## config.mk

```make
export PLATFORM = asap7
export DESIGN_NAME = mux_rr_n_1
export DESIGN_NICKNAME = d
export VERILOG_FILES = /design/src/rtl/mux_rr_n_1.sv
export SDC_FILE = /design/constraint.sdc
export NUM_CORES = 1
export LEC_CHECK = 0
export BUFFER_PORTS_ARGS = -buffer_cell BUFx4_ASAP7_75t_R
export CAP_MARGIN = 20
export CORE_MARGIN = 1
export CORE_UTILIZATION = 40
export CORNER = TC
export DETAILED_ROUTE_END_ITERATION = 7
export GPL_ROUTABILITY_DRIVEN = 0
export PLACE_DENSITY = 0.7
export SYNTH_ARGS = -nofsm -noshare
export SYNTH_HDL_FRONTEND = slang
export SYNTH_SLANG_ARGS = --single-unit
```

## constraint.sdc

```tcl
# times in ps, capacitances in fF
create_clock -name clk -period 308 [get_ports clk]
set_input_delay 30.8 -clock clk [delete_from_list [all_inputs] [get_ports clk]]
set_output_delay 30.8 -clock clk [all_outputs]
set_load 10 [all_outputs]
```

## src/rtl/mux_rr_n_1.sv

```systemverilog
// mux_rr_n_1 -- N:1 multiplexer with one registered output stage.
//
// Selects one of N valid/ready input channels and registers its word into a
// single output slot. The grant is either an external select (MODE=0) or a
// round-robin search starting just after the last granted channel (MODE=1).
//
// Ports
//   clk        rising-edge clock
//   rst_n      synchronous active-low reset
//   in_data    N*WIDTH, channel i at [i*WIDTH +: WIDTH]
//   in_valid   N, per-channel valid
//   in_ready   N, per-channel accept (combinational, at most one bit set)
//   sel        SEL_W, channel select (MODE=0 only)
//   out_data   WIDTH, registered selected word
//   out_valid  out_data holds an unconsumed word
//   out_ready  downstream accept
//   out_ch     SEL_W, source channel of out_data

// Per-channel accept: a lane is ready only when it holds the grant and the
// output slot can take a word. Forced low during reset.
module mux_rr_lane #(
  parameter int IDX   = 0,
  parameter int SEL_W = 2
) (
  input  logic             rst_n,
  input  logic             load_en,
  input  logic             grant_vld,
  input  logic [SEL_W-1:0] grant_idx,
  output logic             ready
);
  assign ready = rst_n && load_en && grant_vld && (grant_idx == SEL_W'(IDX));
endmodule

module mux_rr_n_1 #(
  parameter  int WIDTH = 8,
  parameter  int N     = 4,
  parameter  int MODE  = 1,
  localparam int SEL_W = $clog2(N)
) (
  input  logic               clk,
  input  logic               rst_n,
  input  logic [N*WIDTH-1:0] in_data,
  input  logic [N-1:0]       in_valid,
  output logic [N-1:0]       in_ready,
  input  logic [SEL_W-1:0]   sel,
  output logic [WIDTH-1:0]   out_data,
  output logic               out_valid,
  input  logic               out_ready,
  output logic [SEL_W-1:0]   out_ch
);

  logic [N-1:0][WIDTH-1:0] lane_data;

  logic [WIDTH-1:0] out_data_q, out_data_d;
  logic [SEL_W-1:0] out_ch_q, out_ch_d;
  logic             out_valid_q, out_valid_d;
  logic [SEL_W-1:0] ptr_q, ptr_d;

  logic             load_en;
  logic             xfer_in;
  logic             grant_vld;
  logic [SEL_W-1:0] grant_idx;
  int               cand;

  for (genvar i = 0; i < N; i++) begin : g_lane
    assign lane_data[i] = in_data[i*WIDTH +: WIDTH];

    mux_rr_lane #(.IDX(i), .SEL_W(SEL_W)) u_lane (
      .rst_n     (rst_n),
      .load_en   (load_en),
      .grant_vld (grant_vld),
      .grant_idx (grant_idx),
      .ready     (in_ready[i])
    );
  end

  // Slot can take a word when empty or when its word leaves this cycle.
  assign load_en = !out_valid_q || out_ready;
  // A grant always points at a valid channel, so grant + load_en is a transfer.
  assign xfer_in = grant_vld && load_en;

  always_comb begin
    grant_vld = 1'b0;
    grant_idx = '0;
    cand      = 0;
    if (MODE == 0) begin
      // Out-of-range select (non power-of-2 N) grants nothing.
      if (int'(sel) < N && in_valid[sel]) begin
        grant_vld = 1'b1;
        grant_idx = sel;
      end
    end else begin
      // Search ptr+1, ptr+2, ... wrapping at N; ptr itself is checked last.
      for (int k = 1; k <= N; k++) begin
        cand = int'(ptr_q) + k;
        if (cand >= N) cand = cand - N;
        if (!grant_vld && in_valid[SEL_W'(cand)]) begin
          grant_vld = 1'b1;
          grant_idx = SEL_W'(cand);
        end
      end
    end
  end

  always_comb begin
    out_data_d  = out_data_q;
    out_ch_d    = out_ch_q;
    out_valid_d = out_valid_q;
    ptr_d       = ptr_q;
    if (xfer_in) begin
      out_data_d  = lane_data[grant_idx];
      out_ch_d    = grant_idx;
      out_valid_d = 1'b1;
      if (MODE != 0) ptr_d = grant_idx;
    end else if (load_en) begin
      // Drained (or already empty) with nothing new: data/ch keep last value.
      out_valid_d = 1'b0;
    end
  end

  always_ff @(posedge clk) begin
    if (!rst_n) begin
      out_data_q  <= '0;
      out_ch_q    <= '0;
      out_valid_q <= 1'b0;
      // Pointer at N-1 gives channel 0 first priority after reset.
      ptr_q       <= SEL_W'(N - 1);
    end else begin
      out_data_q  <= out_data_d;
      out_ch_q    <= out_ch_d;
      out_valid_q <= out_valid_d;
      ptr_q       <= ptr_d;
    end
  end

  assign out_data  = out_data_q;
  assign out_ch    = out_ch_q;
  assign out_valid = out_valid_q;

endmodule

```

## asap7_excerpts/config.mk

```make
# Some lines of asap7/config.mk
# The design's config.mk overrides what is set with ?=.
export DONT_USE_CELLS          = *x1p*_ASAP7* *xp*_ASAP7*
export DONT_USE_CELLS          += SDF* ICG*
export IO_PLACER_H             ?= M4
export IO_PLACER_V             ?= M5
export PLACE_DENSITY ?= 0.60
export MIN_ROUTING_LAYER       ?= M2
export MIN_CLK_ROUTING_LAYER   ?= M4
export MAX_ROUTING_LAYER       ?= M7
```

## asap7_excerpts/tech.lef

```lef
# Some lines of asap7/lef/asap7_tech_1x_201209.lef
LAYER M2
  TYPE ROUTING ;
  DIRECTION HORIZONTAL ;
  WIDTH 0.018 ;
  PITCH 0.045 0.036 ;
END M2
LAYER M3
  TYPE ROUTING ;
  DIRECTION VERTICAL ;
  PITCH 0.036 ;
  WIDTH 0.018 ;
END M3
LAYER M4
  TYPE ROUTING ;
  DIRECTION HORIZONTAL ;
  PITCH 0.048 ;
  WIDTH 0.024 ;
END M4
LAYER M5
  TYPE ROUTING ;
  DIRECTION VERTICAL ;
  PITCH 0.048 ;
  WIDTH 0.024 ;
END M5
LAYER M6
  TYPE ROUTING ;
  DIRECTION HORIZONTAL ;
  PITCH 0.064 ;
  WIDTH 0.032 ;
END M6
LAYER M7
  TYPE ROUTING ;
  DIRECTION VERTICAL ;
  PITCH 0.064 ;
  WIDTH 0.032 ;
  TYPE ROUTING ;
  DIRECTION VERTICAL ;
END M7
# Some lines of asap7/lef/asap7sc7p5t_28_R_1x_220121a.lef
SITE asap7sc7p5t
  CLASS CORE ;
  SIZE 0.054 BY 0.270 ;
END asap7sc7p5t
```

## asap7_excerpts/setRC.tcl

```tcl
# Some lines of asap7/setRC.tcl
# kohm/um and fF/um, for estimates until the routed wires are extracted.
set_layer_rc -layer M2 -resistance 4.62311E-02 -capacitance 1.84542E-01
set_layer_rc -layer M3 -resistance 3.63251E-02 -capacitance 1.53955E-01
set_layer_rc -layer M4 -resistance 2.03083E-02 -capacitance 1.89434E-01
set_layer_rc -layer M5 -resistance 1.93005E-02 -capacitance 1.71593E-01
set_layer_rc -layer M6 -resistance 1.18619E-02 -capacitance 1.76146E-01
set_layer_rc -layer M7 -resistance 1.25311E-02 -capacitance 1.47030E-01
set_wire_rc -signal -resistance 3.23151E-02 -capacitance 1.73323E-01
set_wire_rc -clock -resistance 5.13971E-02 -capacitance 1.44549E-01
```

## asap7_excerpts/cells.lib

```liberty
/* An excerpt, not the whole library; the values are those that the flow read. Cells: for some kinds
   of gate, the type with the most total area after synthesis (run 1). Some cells of the worst setup
   path after layout (run 1) are included. Some of that path's arcs have their delay table, with
   only the index points near the path's slews and loads. Of an arc's conditions, only those that
   set its delay on the path are kept. The other tables are samples, cut to their first index
   points. All files have the units and conditions of the first. Other cells, attributes and tables
   are omitted. */
/* asap7/lib/NLDM/asap7sc7p5t_AO_RVT_TT_nldm_211120.lib.gz */
library (asap7sc7p5t_AO_RVT_TT_nldm_211120) {
  delay_model : table_lookup;
  capacitive_load_unit (1,ff);
  leakage_power_unit : "1pW";
  time_unit : "1ps";
  voltage_unit : "1V";
  nom_temperature : 25;
  nom_voltage : 0.7;
  operating_conditions (PVT_0P7V_25C) {
    process : 1;
    temperature : 25;
    voltage : 0.7;
  }
  lu_table_template (delay_template_7x7_x1) {
    variable_1 : input_net_transition;
    variable_2 : total_output_net_capacitance;
  }
  cell (AO211x2_ASAP7_75t_R) {
    area : 0.23328;
    leakage_power () {
      value : 187.765;
    }
    pin (Y) {
      direction : output;
      function : "(A1 * A2) + (B) + (C)";
      max_capacitance : 92.16;
    }
    pin (A1) {
      direction : input;
      capacitance : 0.904652;
    }
    pin (A2) {
      direction : input;
      capacitance : 0.85239;
    }
    pin (B) {
      direction : input;
      capacitance : 0.820134;
    }
    pin (C) {
      direction : input;
      capacitance : 0.859869;
    }
  }
  cell (AO21x1_ASAP7_75t_R) {
    area : 0.08748;
    pin (Y) {
      direction : output;
      function : "(A1 * A2) + (B)";
      max_capacitance : 46.08;
      timing () {
        related_pin : "B";
        timing_sense : positive_unate;
        timing_type : combinational;
        when : "(!A1 * A2)";
        cell_fall (delay_template_7x7_x1) {
          index_1 ("5, 10");
          index_2 ("0.72, 1.44, 2.88");
          values ( \
            "20.81, 23.8612, 29.1279", \
            "22.0584, 25.1099, 30.3734" \
          );
        }
      }
    }
    pin (A1) {
      direction : input;
      capacitance : 0.556025;
    }
    pin (A2) {
      direction : input;
      capacitance : 0.57002;
    }
    pin (B) {
      direction : input;
      capacitance : 0.570737;
    }
  }
}
/* asap7/lib/NLDM/asap7sc7p5t_INVBUF_RVT_TT_nldm_220122.lib.gz */
library (asap7sc7p5t_INVBUF_RVT_TT_nldm_211120) {
  lu_table_template (delay_template_7x7_x1) {
    variable_1 : input_net_transition;
    variable_2 : total_output_net_capacitance;
  }
  cell (BUFx6f_ASAP7_75t_R) {
    area : 0.1458;
    pin (Y) {
      direction : output;
      function : "A";
      max_capacitance : 184.32;
      timing () {
        related_pin : "A";
        timing_sense : positive_unate;
        timing_type : combinational;
        cell_rise (delay_template_7x7_x1) {
          index_1 ("10, 20, 40");
          index_2 ("5.76, 11.52, 23.04");
          values ( \
            "18.8364, 23.095, 31.0416", \
            "22.1322, 26.3731, 34.3126", \
            "27.1907, 31.4782, 39.4574" \
          );
        }
      }
    }
    pin (A) {
      direction : input;
      capacitance : 1.20287;
    }
  }
}
/* asap7/lib/NLDM/asap7sc7p5t_OA_RVT_TT_nldm_211120.lib.gz */
library (asap7sc7p5t_OA_RVT_TT_nldm_211120) {
  cell (OA21x2_ASAP7_75t_R) {
    area : 0.10206;
    leakage_power () {
      value : 177.822;
    }
    pin (Y) {
      direction : output;
      function : "(A1 * B) + (A2 * B)";
      max_capacitance : 92.16;
    }
    pin (A1) {
      direction : input;
      capacitance : 0.554684;
    }
    pin (A2) {
      direction : input;
      capacitance : 0.584891;
    }
    pin (B) {
      direction : input;
      capacitance : 0.572654;
    }
  }
}
/* asap7/lib/NLDM/asap7sc7p5t_SEQ_RVT_TT_nldm_220123.lib */
library (asap7sc7p5t_SEQ_RVT_TT_nldm_220123) {
  lu_table_template (delay_template_7x7) {
    variable_1 : input_net_transition;
    variable_2 : total_output_net_capacitance;
  }
  power_lut_template (passive_power_template_7x1) {
    variable_1 : input_transition_time;
  }
  cell (DFFHQNx1_ASAP7_75t_R) {
    area : 0.2916;
    leakage_power () {
      value : 229.737;
    }
    pin (QN) {
      direction : output;
      function : "IQN";
      max_capacitance : 46.08;
      timing () {
        related_pin : "CLK";
        timing_sense : non_unate;
        timing_type : rising_edge;
        cell_fall (delay_template_7x7) {
          index_1 ("20, 40, 80");
          index_2 ("1.44, 2.88, 5.76");
          values ( \
            "55.6394, 63.9543, 76.3841", \
            "61.2689, 69.5821, 82.014", \
            "69.0054, 77.3232, 89.7627" \
          );
        }
      }
    }
    pin (CLK) {
      direction : input;
      capacitance : 0.474736;
      internal_power () {
        when : "(!D * !QN)";
        fall_power (passive_power_template_7x1) {
          index_1 ("5, 10");
          values ( \
            "0.573837, 0.570405" \
          );
        }
      }
    }
    pin (D) {
      direction : input;
      capacitance : 0.558822;
    }
    ff (IQN,IQNN) {
      clocked_on : "CLK";
      next_state : "!D";
    }
  }
}
/* asap7/lib/NLDM/asap7sc7p5t_SIMPLE_RVT_TT_nldm_211120.lib.gz */
library (asap7sc7p5t_SIMPLE_RVT_TT_nldm_211120) {
  lu_table_template (delay_template_7x7_x1) {
    variable_1 : input_net_transition;
    variable_2 : total_output_net_capacitance;
  }
  cell (AND2x2_ASAP7_75t_R) {
    area : 0.08748;
    leakage_power () {
      value : 149.786;
    }
    pin (Y) {
      direction : output;
      function : "(A * B)";
      max_capacitance : 92.16;
    }
    pin (A) {
      direction : input;
      capacitance : 0.483326;
    }
    pin (B) {
      direction : input;
      capacitance : 0.526322;
    }
  }
  cell (AND3x1_ASAP7_75t_R) {
    area : 0.08748;
    pin (Y) {
      direction : output;
      function : "(A * B * C)";
      max_capacitance : 46.08;
      timing () {
        related_pin : "B";
        timing_sense : positive_unate;
        timing_type : combinational;
        cell_rise (delay_template_7x7_x1) {
          index_1 ("10, 20, 40");
          index_2 ("0.72, 1.44");
          values ( \
            "24.1001, 27.8392", \
            "26.3619, 30.0796", \
            "30.2558, 34.1009" \
          );
        }
      }
    }
    pin (A) {
      direction : input;
      capacitance : 0.589755;
    }
    pin (B) {
      direction : input;
      capacitance : 0.553015;
    }
    pin (C) {
      direction : input;
      capacitance : 0.55229;
    }
  }
  cell (NOR2x2_ASAP7_75t_R) {
    area : 0.1458;
    pin (Y) {
      direction : output;
      function : "(!A * !B)";
      max_capacitance : 92.16;
      timing () {
        related_pin : "B";
        timing_sense : negative_unate;
        timing_type : combinational;
        cell_rise (delay_template_7x7_x1) {
          index_1 ("10, 20, 40, 80");
          index_2 ("1.44, 2.88, 5.76");
          values ( \
            "9.89096, 12.8734, 18.6496", \
            "12.4282, 16.01, 21.7877", \
            "15.8227, 20.4957, 27.949", \
            "20.1114, 26.5314, 36.6688" \
          );
        }
      }
    }
    pin (A) {
      direction : input;
      capacitance : 1.93079;
    }
    pin (B) {
      direction : input;
      capacitance : 2.05083;
    }
  }
}
```

# ---- Yosys cells after proc, flatten, opt, wreduce, memory -nomap -nowiden
# Cells that the tools add are included.
dict set report totals {
  regBits 13
  in_bits 41
  output_inout_bits 15
  elab_cells 69
}
dict set report classes {
  n_addsub 8
  magnitude_cmp 9
  n_eq_ne 3
  n_mux 28
  reduce_logical 17
}
# operator count
set ops {}
lappend ops {{8-bit binary-select mux with 2-bit select} 1}
lappend ops {{2-bit by 4-bit less-than comparator with 1-bit output (second input constant)} 4}
lappend ops {{2-bit 2-to-1 mux} 8}
lappend ops {{1-bit 2-to-1 mux} 14}
lappend ops {{1-bit logical AND} 10}
lappend ops {{3-bit >= comparator (second input constant)} 3}
lappend ops {{1-bit binary-select mux with 2-bit select} 4}
lappend ops {{8-bit 2-to-1 mux} 1}
lappend ops {{2-bit by 1-bit subtractor with 2-bit output (second input constant)} 4}
lappend ops {{2-bit by 2-bit adder with 3-bit output (second input constant)} 2}
lappend ops {{2-bit by 3-bit adder with 4-bit output (second input constant)} 1}
lappend ops {{2-bit equality test (second input constant)} 2}
lappend ops {{4-bit by 3-bit >= comparator with 1-bit output (second input constant)} 1}
lappend ops {{1-bit logical NOT} 4}
lappend ops {{2-bit by 1-bit adder with 3-bit output (second input constant)} 1}
lappend ops {{2-bit by 3-bit less-than comparator with 1-bit output (second input constant)} 1}
lappend ops {{2-bit by 1-bit equality test with 1-bit output (second input constant)} 1}
lappend ops {{2-bit logical NOT} 1}
lappend ops {{2-bit nonzero test} 1}
lappend ops {{1-bit logical OR} 1}

# ---- Logic depth before layout (Yosys ltp)
# Gate-level depths: netlist (run 1).
dict set report logic_depth {
  word_depth 18
  depth_mapped 8
  mapped_depth_nobuf 6
}

# ---- By module
# From an unflattened synthesis (run 1), not the netlist that was laid out.
dict set report unflattened {
  cells_unflattened 121
  hier_area_um2 14.245
}
# module n_inst cells_per_inst area_each_um2 seq_area_each_um2
set modules_own_cells {}
lappend modules_own_cells {mux_rr_n_1 1 114 13.049 3.791}
lappend modules_own_cells {{mux_rr_lane at g_lane[1].u_lane ...} 2 2 0.350 0.000}
lappend modules_own_cells {{mux_rr_lane at g_lane[3].u_lane} 1 1 0.292 0.000}
lappend modules_own_cells {{mux_rr_lane at g_lane[0].u_lane} 1 2 0.204 0.000}

# ---- Worst setup path before layout (run 1)
# Ideal clock, no wire load.
dict set report synth_timing {
  path_type {reg2out}
  start {reg ptr_q[1]}
  end {out in_ready[0]}
  arrival_time_ps 271.4
  required_time_ps 277.2
  path_slack_ps 5.8
  stages_incl_launch_ff 8
  n_path_buf 2
  cell_sequence {DFFHQNx1 -> AND2x2 -> AO21x1 -> AO32x2 -> NOR2x2 -> BUFx2 -> AND3x1 -> BUFx2}
}
dict set report synth_via {
  elab_chain_cells 18
  word_cells_on_any_way 45
  cone_classes {8 x add/sub; 4 x order compare; 24 x mux; 9 x reduce/logical}
}
# element line
set synth_lines {}
lappend synth_lines {{start: declaration} 57} ;# logic [SEL_W-1:0] ptr_q, ptr_d;
lappend synth_lines {{start signal: assignment} 127} ;# ptr_q <= SEL_W'(N - 1);
lappend synth_lines {{start signal: assignment} 132} ;# ptr_q <= ptr_d;
lappend synth_lines {{2-bit by 1-bit adder with 3-bit output} 95} ;# cand = int'(ptr_q) + k;
lappend synth_lines {{3-bit >= comparator or 2-bit by 1-bit subtractor with 2-bit output (tied branches)} 96} ;# if (cand >= N) cand = cand - N;
lappend synth_lines {{2-bit 2-to-1 mux} 96}
lappend synth_lines {{1-bit binary-select mux with 2-bit select} 97} ;# if (!grant_vld && in_valid[SEL_W'(cand)]) begin
lappend synth_lines {{1-bit 2-to-1 mux (implied by the code) (2 in series)} 97}
lappend synth_lines {{1-bit 2-to-1 mux} 97}
lappend synth_lines {{1-bit logical NOT} 97}
lappend synth_lines {{1-bit logical AND} 97}
lappend synth_lines {{1-bit 2-to-1 mux} 97}
lappend synth_lines {{1-bit logical NOT} 97}
lappend synth_lines {{1-bit logical AND} 97}
lappend synth_lines {{1-bit 2-to-1 mux} 97}
lappend synth_lines {{1-bit logical NOT} 97}
lappend synth_lines {{1-bit logical AND} 97}
lappend synth_lines {{2-bit 2-to-1 mux or 1-bit 2-to-1 mux (tied branches)} 97}
lappend synth_lines {{2-bit logical NOT or 1-bit logical AND (tied branches)} 31} ;# assign ready = rst_n && load_en && grant_vld && (grant_idx == SEL_W'(IDX));
lappend synth_lines {{1-bit logical AND (*)} 31}
lappend synth_lines {{end: declaration} 44} ;# output logic [N-1:0] in_ready,
# Every way passes the cells marked *; elsewhere a longest branch is shown, timed or not. The select of a mux whose other input is x is not followed.

# ---- Worst setup path in the final report (run 1)
# Same ends and word-level chain as after synthesis.

# ---- Use of the excerpt's cells after synthesis (run 1)
# lib_cell count area_um2
set synth_cell_usage {}
lappend synth_cell_usage {DFFHQNx1 13 3.791}
lappend synth_cell_usage {OA21x2 22 2.245}
lappend synth_cell_usage {AO211x2 8 1.866}
lappend synth_cell_usage {AND2x2 10 0.875}
lappend synth_cell_usage {AO21x1 10 0.875}
lappend synth_cell_usage {BUFx6f 2 0.292}
lappend synth_cell_usage {AND3x1 2 0.175}
lappend synth_cell_usage {NOR2x2 1 0.146}
lappend synth_cell_usage {{types not in the excerpt (13)} 55 4.330}
lappend synth_cell_usage {total 123 14.595}

# ---- Cell delays on the worst setup path of the routed design (run 1)
# Extracted parasitics: loads include the wires, and delays are computed at the effective capacitance, not at the whole load.
dict set report layout_launch {
  path_type {reg2out}
  launch_clock_arrival_ps 41.8
}
# lib_cell pins edges wire_delay_in_ps input_transition_ps fanout output_load_fF cell_delay_ps
set layout_arcs {}
lappend layout_arcs {DFFHQNx1 {CLK -> QN} {rise -> fall} 0.0 24.9 4 3.34 67.1}
lappend layout_arcs {AND2x2 {B -> Y} {fall -> fall} 0.4 38.8 1 0.66 28.7}
lappend layout_arcs {AO21x1 {B -> Y} {fall -> fall} 0.0 8.2 1 0.63 21.2}
lappend layout_arcs {AO32x2 {B2 -> Y} {fall -> fall} 0.1 9.2 3 4.05 43.5}
lappend layout_arcs {NOR2x2 {B -> Y} {fall -> rise} 0.6 24.4 5 4.03 19.4}
lappend layout_arcs {AND3x1 {B -> Y} {rise -> rise} 0.3 25.4 1 1.31 30.4}
lappend layout_arcs {BUFx6f {A -> Y} {rise -> rise} 0.1 18.2 1 10.27 24.2}
dict set report layout_capture {
  arrival_time_ps 279.2
  required_time_ps 277.2
  path_slack_ps -2.0
}

==> results.yml, run 1 <==
outcome:
  status: "finished with violations"
  violations: "setup timing"
yosys:
  syn_area_per_cell_um2: 0.119
  netlist.area_leader.share_pct: 26.0
  yosys_warnings: 1
  synth-simple-area-share_pct: 15.1
  synth-compound-area-share_pct: 45.3
  synth_area_leader_cell: "DFFHQNx1"
  ys_types: 21
  synth_fa_ha_area_share_pct: 0
  synth_xor_area_share_pct: 0
  ys_seq_elements: 13
  synth_comb_area_leader: "compound AO/OA/AOI/OAI gates"
  syn-num-nets: 164
  syn_inst: 123
  synth_area_um2: 14.6
  yosysSeqAreaShare_pct: 26.0
  synth_area_leaders: "DFFHQNx1, OA21x2, AO211x2"
power:
  swShare_pct: 36.7
  power_frac_clock_pct: 14.6
  power_density_nw_per_um2: 9170
  seqPwrFrac_pct: 29.7
  p_total_uw: 204
  combPwrFrac_pct: 55.8
  ir_worst_vdd_mv: 2.53
  p_leak_nw: 20.7
  power_switching_uw: 75.0
  p_int_uw: 129
cts:
  clk_pin_slew_ps: 25
  postCtsHoldBufs: 0
  clock_path_buffers: 2
  clock-root-buffer: "BUFx2"
  cts_tree: "built"
  clkLatencyLatePin_ps: 42
  cts_made_buffers: 3
  htreeDepth: 1
  cts_sinks: 13
sta:
  period_share_pct: 101
  worst_slew_pin_slew_ps: 41.7
  fmax_ghz: 3.23
  maxSlewHeadroom_pct: 87.0
  drv_slew: 0
  fin_ws_ps: -2.00
  hold_violations: 0
  tns_ps: -3.28
  finClkSkew_ps: 2.83
  setup_violations: 2
  min_period_ps: 310
  rsz0062_at_grt: "yes"
layout:
  drive_gt1_share_pct: 71.9
  final_cells: 229
  n_antenna_cell: 0
  fin_nets: 227
  fillers: 209
  final_common_cell: "BUFx4"
  final_cell_mix: "BUFx4, OA21x2, INVx1, BUFx3, DFFHQNx1"
  fin_util_pct: 62.6
  area_growth_pct: 52.6
worst_setup_path:
  crit_required_ps: 277
  startpoint: "ptr_q[1]$_SDFFE_PN1P_"
  worstSetupEndpointType: "output port"
  critPathLaunchType: "flip-flop"
  crit-reg2reg-launch: "ptr_q[1]$_SDFFE_PN1P_"
  cp_data_arrival_time_ps: 279
  crit_type: "reg -> out"
  crit_fanout: 5
job:
  maxCapViolations: 0
global_route:
  grt_max_degree: 17
  track_usage_pct: 7.06
  grt_pass1_wl_um: 582
  grt_pass1_vias: 1394
  grt_remaining_overflow: 0
detailed_routing:
  drcViolationCount: 0
  vias_per_cell: 5.83
  wl_um: 361
  wire_per_inst_um: 1.58
  route.vias.total: 1336
  ant_nets: 0
  drt-initial-drc-count: 14
  drt-pass1-iter-count: 2
place:
  place_hpwl_um: 285
  post-place-ws_ps: 11.0
  port_buffers: 53
  post-place-cells: 213
floorplanning:
  start_util_pct: 41.0
  core_area_um2: 35.6
  die-area_um2: 64.6
  die_x_um: 8.04
  io_pins: 56
  die_y_um: 8.04
  row_count: 22
hold_path:
  worst_hold_startpoint: "out_ready"
  hold_class: "in -> reg"
-- per-stage QoR --
stage | hold slack [ps] | cell area, um2
5_1_grt | 21.9 | 22.3
4_1_cts | 22.9 | 22.1
3_3_place_gp | 70.3 | 20.7
2_1_floorplan | 47.8 | 14.6
6_report | 23.7 | 22.3
3_5_place_dp | 70.3 | 20.7
-- area by class of cell --
type                    count  area, um2  area share, %
well taps                  44       1.28           5.76
multi-input cells          78       8.98           40.3
inverters                  21      0.948           4.25
flip-flops and latches     13       3.79           17.0
repair buffers             69       6.98           31.3
clock buffers               4      0.292           1.31
-- registers in the layout, indices dropped and copies added, names as in the netlist --
| name | flops |
|---|---|
| out_data | 8 |
| out_ch | 2 |
| out_valid | 1 |
| ptr_q | 2 |
-- worst paths after layout --
path	depth (start not counted)	end	slack (ps)
worst min register to register	2	out_ch[1]$_SDFFE_PN0P_	70
worst max register to register	8	out_data[0]$_SDFFE_PN0P_	8
worst min-delay path	3	out_valid$_SDFFE_PN0P_	24
worst max-delay path	6	in_ready[0]	-2
-- worst max-delay path, stage by stage, from the launching register on --
cell and delay, ps:
DFFHQNx1 67, AND2x2 29, AO21x1 21, AO32x2 44
NOR2x2 19, AND3x1 30, BUFx6f 24
-- power by group through the flow --
stage	Combinational [mW]	Clock, mW	Sequential [mW]
6_report	0.114	0.0297	0.0606
3_5_place_dp	0.103	0	0.0626
3_3_place_gp	0.102	0	0.0625
4_1_cts	0.113	0.0304	0.0606
2_1_floorplan	0.0766	0	0.0622
5_1_grt	0.118	0.0321	0.0609
-- logic make-up (layout without fill, tap and decap cells) --
logic type | after synthesis | after routing
simple gates | 24 | 25
flops | 13 | 13
buf+inv | 33 | 94
compound gates | 53 | 53
-- synthesized netlist by cell type, drive strengths merged --
cell type / n
AND2: 10
AND3: 4
AO21: 10
AO211: 8
AO32: 1
AOI221: 1
BUF: 12
DFFHQN: 13
INV: 21
NAND2: 1
NOR2: 3
OA21: 22
OA211: 11
OR2: 3
OR3: 2
OR4: 1
-- timing repair --
action,CTS,global route
cloned,1,0
resized for setup,10,0
endpoints found under the setup margin,4,4
setup buffers,9,2
hold endpoints to repair,0,0
pin swaps,7,2
-- metal layers --
layer,vias up,wire length [um],track usage [%]
M7,-,0,0
M5,0,34,5.02
M1,544,-,-
M3,73,174,14.9
M6,0,0,0
M4,36,29,1.83
M2,683,122,12.9
Power figures use the tool's default switching activity.
==> run 2: changes to the inputs <==
- CORE_UTILIZATION: 40 -> 38
- PLACE_DENSITY: 0.7 -> 0.79
==> run 2 against run 1 <==
  * The run still ends with setup timing unresolved
  * First-iteration DRC count down 43%
  * Worst setup slack better by 1.0 ps
  * Sequential power barely moved
  * Sequential share of layout area up 0.28 points
  * Critical path type unchanged
  * Flip-flop and latch count unchanged
  * Critical path depth unchanged
  * Clock power is 3% higher
  * Final cell count fell by 2.2%
  * Register-to-register slack gained 3 ps
  * Clock-buffer cell count stayed put
==> results.yml, run 2 (same netlist as run 1, synthesis figures left out) <==
outcome:
  status: "finished with violations"
  violations: "setup timing"
power:
  p_leak_nw: 20.4
  power_frac_clock_pct: 15.1
  power_switching_uw: 76.0
  seqPwrFrac_pct: 29.9
  power_density_nw_per_um2: 9260
  swShare_pct: 37.5
  p_int_uw: 127
  ir_worst_vdd_mv: 2.31
  combPwrFrac_pct: 55.1
layout:
  area_growth_pct: 50.1
  largest_reg_flops: 8
  fin_nets: 222
  drive_gt1_share_pct: 72.2
  n_antenna_cell: 0
  final_common_cell: "BUFx4"
  final_cell_mix: "BUFx4, OA21x2, INVx1, DFFHQNx1"
  fin_area_um2: 21.9
sta:
  drv_slew: 0
  whs_ps: 23.3
  fin_ws_ps: -0.979
  hold_violations: 0
  worst_slew_pin_slew_ps: 37.8
  maxSlewHeadroom_pct: 88.2
  setup_violations: 2
  fmax_ghz: 3.24
  finClkSkew_ps: 1.63
  rsz0062_at_grt: "yes"
  min_period_ps: 309
  period_share_pct: 100
detailed_routing:
  vias_per_cell: 5.86
  ant_nets: 0
  wire_per_inst_um: 1.75
  drt-pass1-iter-count: 3
  drt-initial-drc-count: 8
  wl_um: 393
  drcViolationCount: 0
  route.vias.total: 1313
worst_setup_path:
  reg2reg_to: "out_data[0]$_SDFFE_PN0P_"
  crit-reg2reg-launch: "ptr_q[1]$_SDFFE_PN1P_"
  ff2ff_path_depth: 8
  crit_fanout: 5
  r2r_slack_ps: 12
  cp_data_arrival_time_ps: 278
  worstSetupEndpointType: "output port"
  critPathLaunchType: "flip-flop"
  crit_required_ps: 277
  crit_type: "reg -> out"
place:
  place_hpwl_um: 296
  dpl-instance-area_um2: 20.6
  port_buffers: 53
global_route:
  track_usage_pct: 7.47
  grt_pass1_vias: 1359
  grt_remaining_overflow: 0
  grt_max_degree: 17
  grt_pass1_wl_um: 621
floorplanning:
  die_y_um: 8.20
  io_pins: 56
  die_x_um: 8.20
  start_util_pct: 39.9
  row_count: 22
  core_area_um2: 36.6
  die-area_um2: 67.2
cts:
  clk_pin_slew_ps: 25
  clock_path_buffers: 2
  clkLatencyLatePin_ps: 42
  htreeDepth: 1
  postCtsHoldBufs: 0
  cts_made_buffers: 3
  cts_tree: "built"
  clock-root-buffer: "BUFx2"
  cts_sinks: 13
hold_path:
  hold_class: "in -> reg"
  worst_hold_startpoint: "out_ready"
  min_to: "out_valid$_SDFFE_PN0P_"
  min_path_cells: 3
job:
  maxCapViolations: 0
[run 2: power by group through the flow]
stage                     clock network, mW  registers, mW  logic (mW)
after floorplan                           0         0.0622      0.0766
after global placement                    0         0.0625       0.102
after detailed placement                  0         0.0626       0.104
after CTS                            0.0303         0.0604       0.111
after global routing                 0.0320         0.0609       0.115
final                                0.0306         0.0606       0.112
[run 2: what timing repair did]
| item | 4_1_cts | 5_1_grt |
|---|---|---|
| setup buffers | 8 | 0 |
| setup endpoints to repair | 4 | 4 |
| resized for setup | 3 | 8 |
| pin swaps | 4 | 4 |
[run 2: cell type report]
class | instances | area (um2)
inverters | 21 | 0.962
flip-flops and latches | 13 | 3.79
well taps | 44 | 1.28
repair buffers | 65 | 6.69
clock buffers | 4 | 0.292
multi-input cells | 77 | 8.89
fillers | 199 | 14.7
[run 2: worst max-delay path: stages, from the launching register on]
cell	delay (ps)
DFFHQNx1	65
AND2x2	28
AO21x1	21
AO32x2	45
OR2x6	32
AND3x2	20
BUFx6f	22
[run 2: how the worst max path moves through the flow]
stage / startpoint / endpoint / cells past startpoint
after floorplan: ptr_q[1]$_SDFFE_PN1P_ / in_ready[0] / 7
after global placement: ptr_q[1]$_SDFFE_PN1P_ / out_data[5]$_SDFFE_PN0P_ / 7
after detailed placement: ptr_q[1]$_SDFFE_PN1P_ / out_data[6]$_SDFFE_PN0P_ / 7
after CTS: ptr_q[1]$_SDFFE_PN1P_ / in_ready[0] / 7
after global routing: ptr_q[1]$_SDFFE_PN1P_ / in_ready[3] / 6
final: ptr_q[1]$_SDFFE_PN1P_ / in_ready[1] / 6
[run 2: metal layers]
| metal | global-route usage, % | routed length (um) |
|---|---|---|
| M2 | 15.4 | 152 |
| M7 | 0 | 0 |
| M6 | 0 | 0 |
| M5 | 5.35 | 34 |
| M3 | 14.4 | 178 |
| M4 | 1.66 | 27 |
[run 2: per-stage QoR]
step                total power [mW]  cells  TNS [ps]  worst slack, ps  util (%)
finish                         0.203    224     -1.78           -0.979      59.9
global route                   0.208    224     -25.4            -7.19      59.9
CTS                            0.202    224     -4.32            -3.23      59.4
detailed placement             0.166    212         0             11.9      56.4
global placement               0.165    212         0             17.0      56.4
floorplan                      0.139    123         0             5.77         -
==> run 3: changes to the inputs <==
- CORE_UTILIZATION: 38 -> 47
- GPL_ROUTABILITY_DRIVEN: 0 -> not set
- PLACE_DENSITY: 0.79 -> 0.92
==> run 3 against run 2 <==
  * The run still ends with setup timing unresolved
  * Die area down 15%
  * Total power is 1.7% lower
  * Core utilization rose by 12 points
  * Critical path depth stayed put
  * Worst hold slack gained 0.083 ps
  * Register-to-register slack worse by 2 ps
  * Largest power group unchanged
  * Design area is 2.1% lower
  * Largest cell class unchanged
  * Highest routed layer unchanged
  * Sequential share of layout area increased by 0.38 points
  * Clock skew increased by 0.46 ps
  * Global-route usage up 0.33 points
  * Combinational power down 4%
  * Worst setup slack is essentially flat
==> results.yml, run 3 (same netlist as run 1, synthesis figures left out) <==
worst_setup_path:
  r2r_slack_ps: 10
  cp_data_arrival_time_ps: 278
  ff2ff_path_depth: 8
  worstSetupEndpointType: "output port"
  crit_required_ps: 277
  startpoint: "ptr_q[1]$_SDFFE_PN1P_"
  crit_type: "reg -> out"
  critPathLaunchType: "flip-flop"
  reg2reg_to: "out_data[5]$_SDFFE_PN0P_"
  crit_fanout: 5
  crit-reg2reg-launch: "ptr_q[1]$_SDFFE_PN1P_"
sta:
  period_share_pct: 100
  min_period_ps: 309
  fmax_ghz: 3.24
  fin_ws_ps: -0.963
  worst_slew_pin_slew_ps: 48.1
  hold_violations: 0
  maxSlewHeadroom_pct: 85.0
  finClkSkew_ps: 2.10
  rsz0062_at_grt: "yes"
  drv_slew: 0
  setup_violations: 2
detailed_routing:
  route.vias.total: 1325
  drt-initial-drc-count: 13
  vias_per_cell: 6.13
  wire_per_inst_um: 1.61
  drcViolationCount: 0
  ant_nets: 0
  wl_um: 347
  drt-pass1-iter-count: 2
hold_path:
  hold_class: "in -> reg"
  min_to: "out_valid$_SDFFE_PN0P_"
  worst_hold_startpoint: "out_ready"
  min_path_cells: 3
layout:
  final_cell_mix: "BUFx4, OA21x2, INVx1, DFFHQNx1, OA211x2"
  fillers: 148
  drive_gt1_share_pct: 71.6
  final_common_cell: "BUFx4"
  area_growth_pct: 46.9
  multiInputGateArea_um2: 8.89
  seq_area_um2: 3.79
  n_antenna_cell: 0
  largest_reg_flops: 8
  fin_nets: 218
  fin_area_um2: 21.4
floorplanning:
  die_x_um: 7.57
  io_pins: 56
  core_area_um2: 29.7
  die_y_um: 7.57
  die-area_um2: 57.3
  start_util_pct: 49.1
  row_count: 20
cts:
  cts_made_buffers: 3
  clk_pin_slew_ps: 25
  clkLatencyLatePin_ps: 42
  cts_tree: "built"
  cts_sinks: 13
  clock_path_buffers: 2
  clock-root-buffer: "BUFx2"
  htreeDepth: 1
global_route:
  grt.m2_usage_pct: 14.4
  track_usage_pct: 7.80
  grt_busiest_layer: "M3"
  grt_util_m3_pct: 15.9
  m4_usage_pct: 2.00
  grt_pass1_wl_um: 578
  grt_max_degree: 17
  grt_pass1_vias: 1410
  grt_remaining_overflow: 0
outcome:
  violations: "setup timing"
  status: "finished with violations"
place:
  place_hpwl_um: 279
  dpl-instance-area_um2: 20.5
  gp_congestion: 0.475
  port_buffers: 53
job:
  maxCapViolations: 0
power:
  p_total_uw: 199
  power_density_nw_per_um2: 9300
  ir_worst_vdd_mv: 5.28
  p_leak_nw: 20.0
==> run 3: worst max-delay path by stage <==
stage | slack (ps) | endpoint | cells after the start
6_report | -1 | in_ready[3] | 6
5_1_grt | -7 | in_ready[1] | 6
4_1_cts | 0.2 | in_ready[3] | 6
3_3_place_gp | 22 | in_ready[3] | 6
3_5_place_dp | 18 | in_ready[3] | 6
2_1_floorplan | 6 | in_ready[0] | 7
==> run 3: layout make-up <==
cell class / instances / share of cell area [%]
inverters: 21 / 4.49
well taps: 40 / 5.44
repair buffers: 61 / 29.6
clock buffers: 4 / 1.36
multi-input cells: 77 / 41.5
flip-flops and latches: 13 / 17.7
==> run 3: power by group <==
group / switching (mW) / internal (mW) / total (mW) / leakage, nW
Combinational: 0.0546 / 0.0538 / 0.108 / 16.7
Clock: 0.0171 / 0.0132 / 0.0303 / 0.273
Sequential: 0.00266 / 0.0580 / 0.0607 / 2.95
Total: 0.0744 / 0.125 / 0.199 / 20.0
==> run 3: metrics by stage <==
step / hold WS [ps] / setup slack [ps] / instances / TNS [ps] / utilization [%]
after floorplan: 47.8 / 5.77 / 123 / 0 / -
after global placement: 70.2 / 21.7 / 208 / 0 / 69.0
after detailed placement: 71.8 / 17.8 / 208 / 0 / 69.0
after CTS: 23.3 / 0.218 / 216 / 0 / 72.1
after global routing: 21.1 / -6.52 / 216 / -21.6 / 72.1
final: 23.3 / -0.963 / 216 / -1.84 / 72.1
==> run 3: routing by layer <==
metal	routed length, um	share of wire [%]
M2	109	31
M3	165	48
M4	29	8.4
M5	42	12
M6	0	0
M7	0	0
==> run 3: what timing repair did <==
item                                    4_1_cts  5_1_grt
setup buffers                                 4        0
pin swaps                                     3        3
gates resized for setup                      10        1
endpoints found under the setup margin        4        4
hold buffers                                  0        0
==> run 3: critical path: stages, from the launching register on <==
cell and delay, ps:
DFFHQNx1 69, AND2x2 30, AO21x1 21, AO32x2 44, OR2x6 30, AND3x2 19, BUFx6f 22
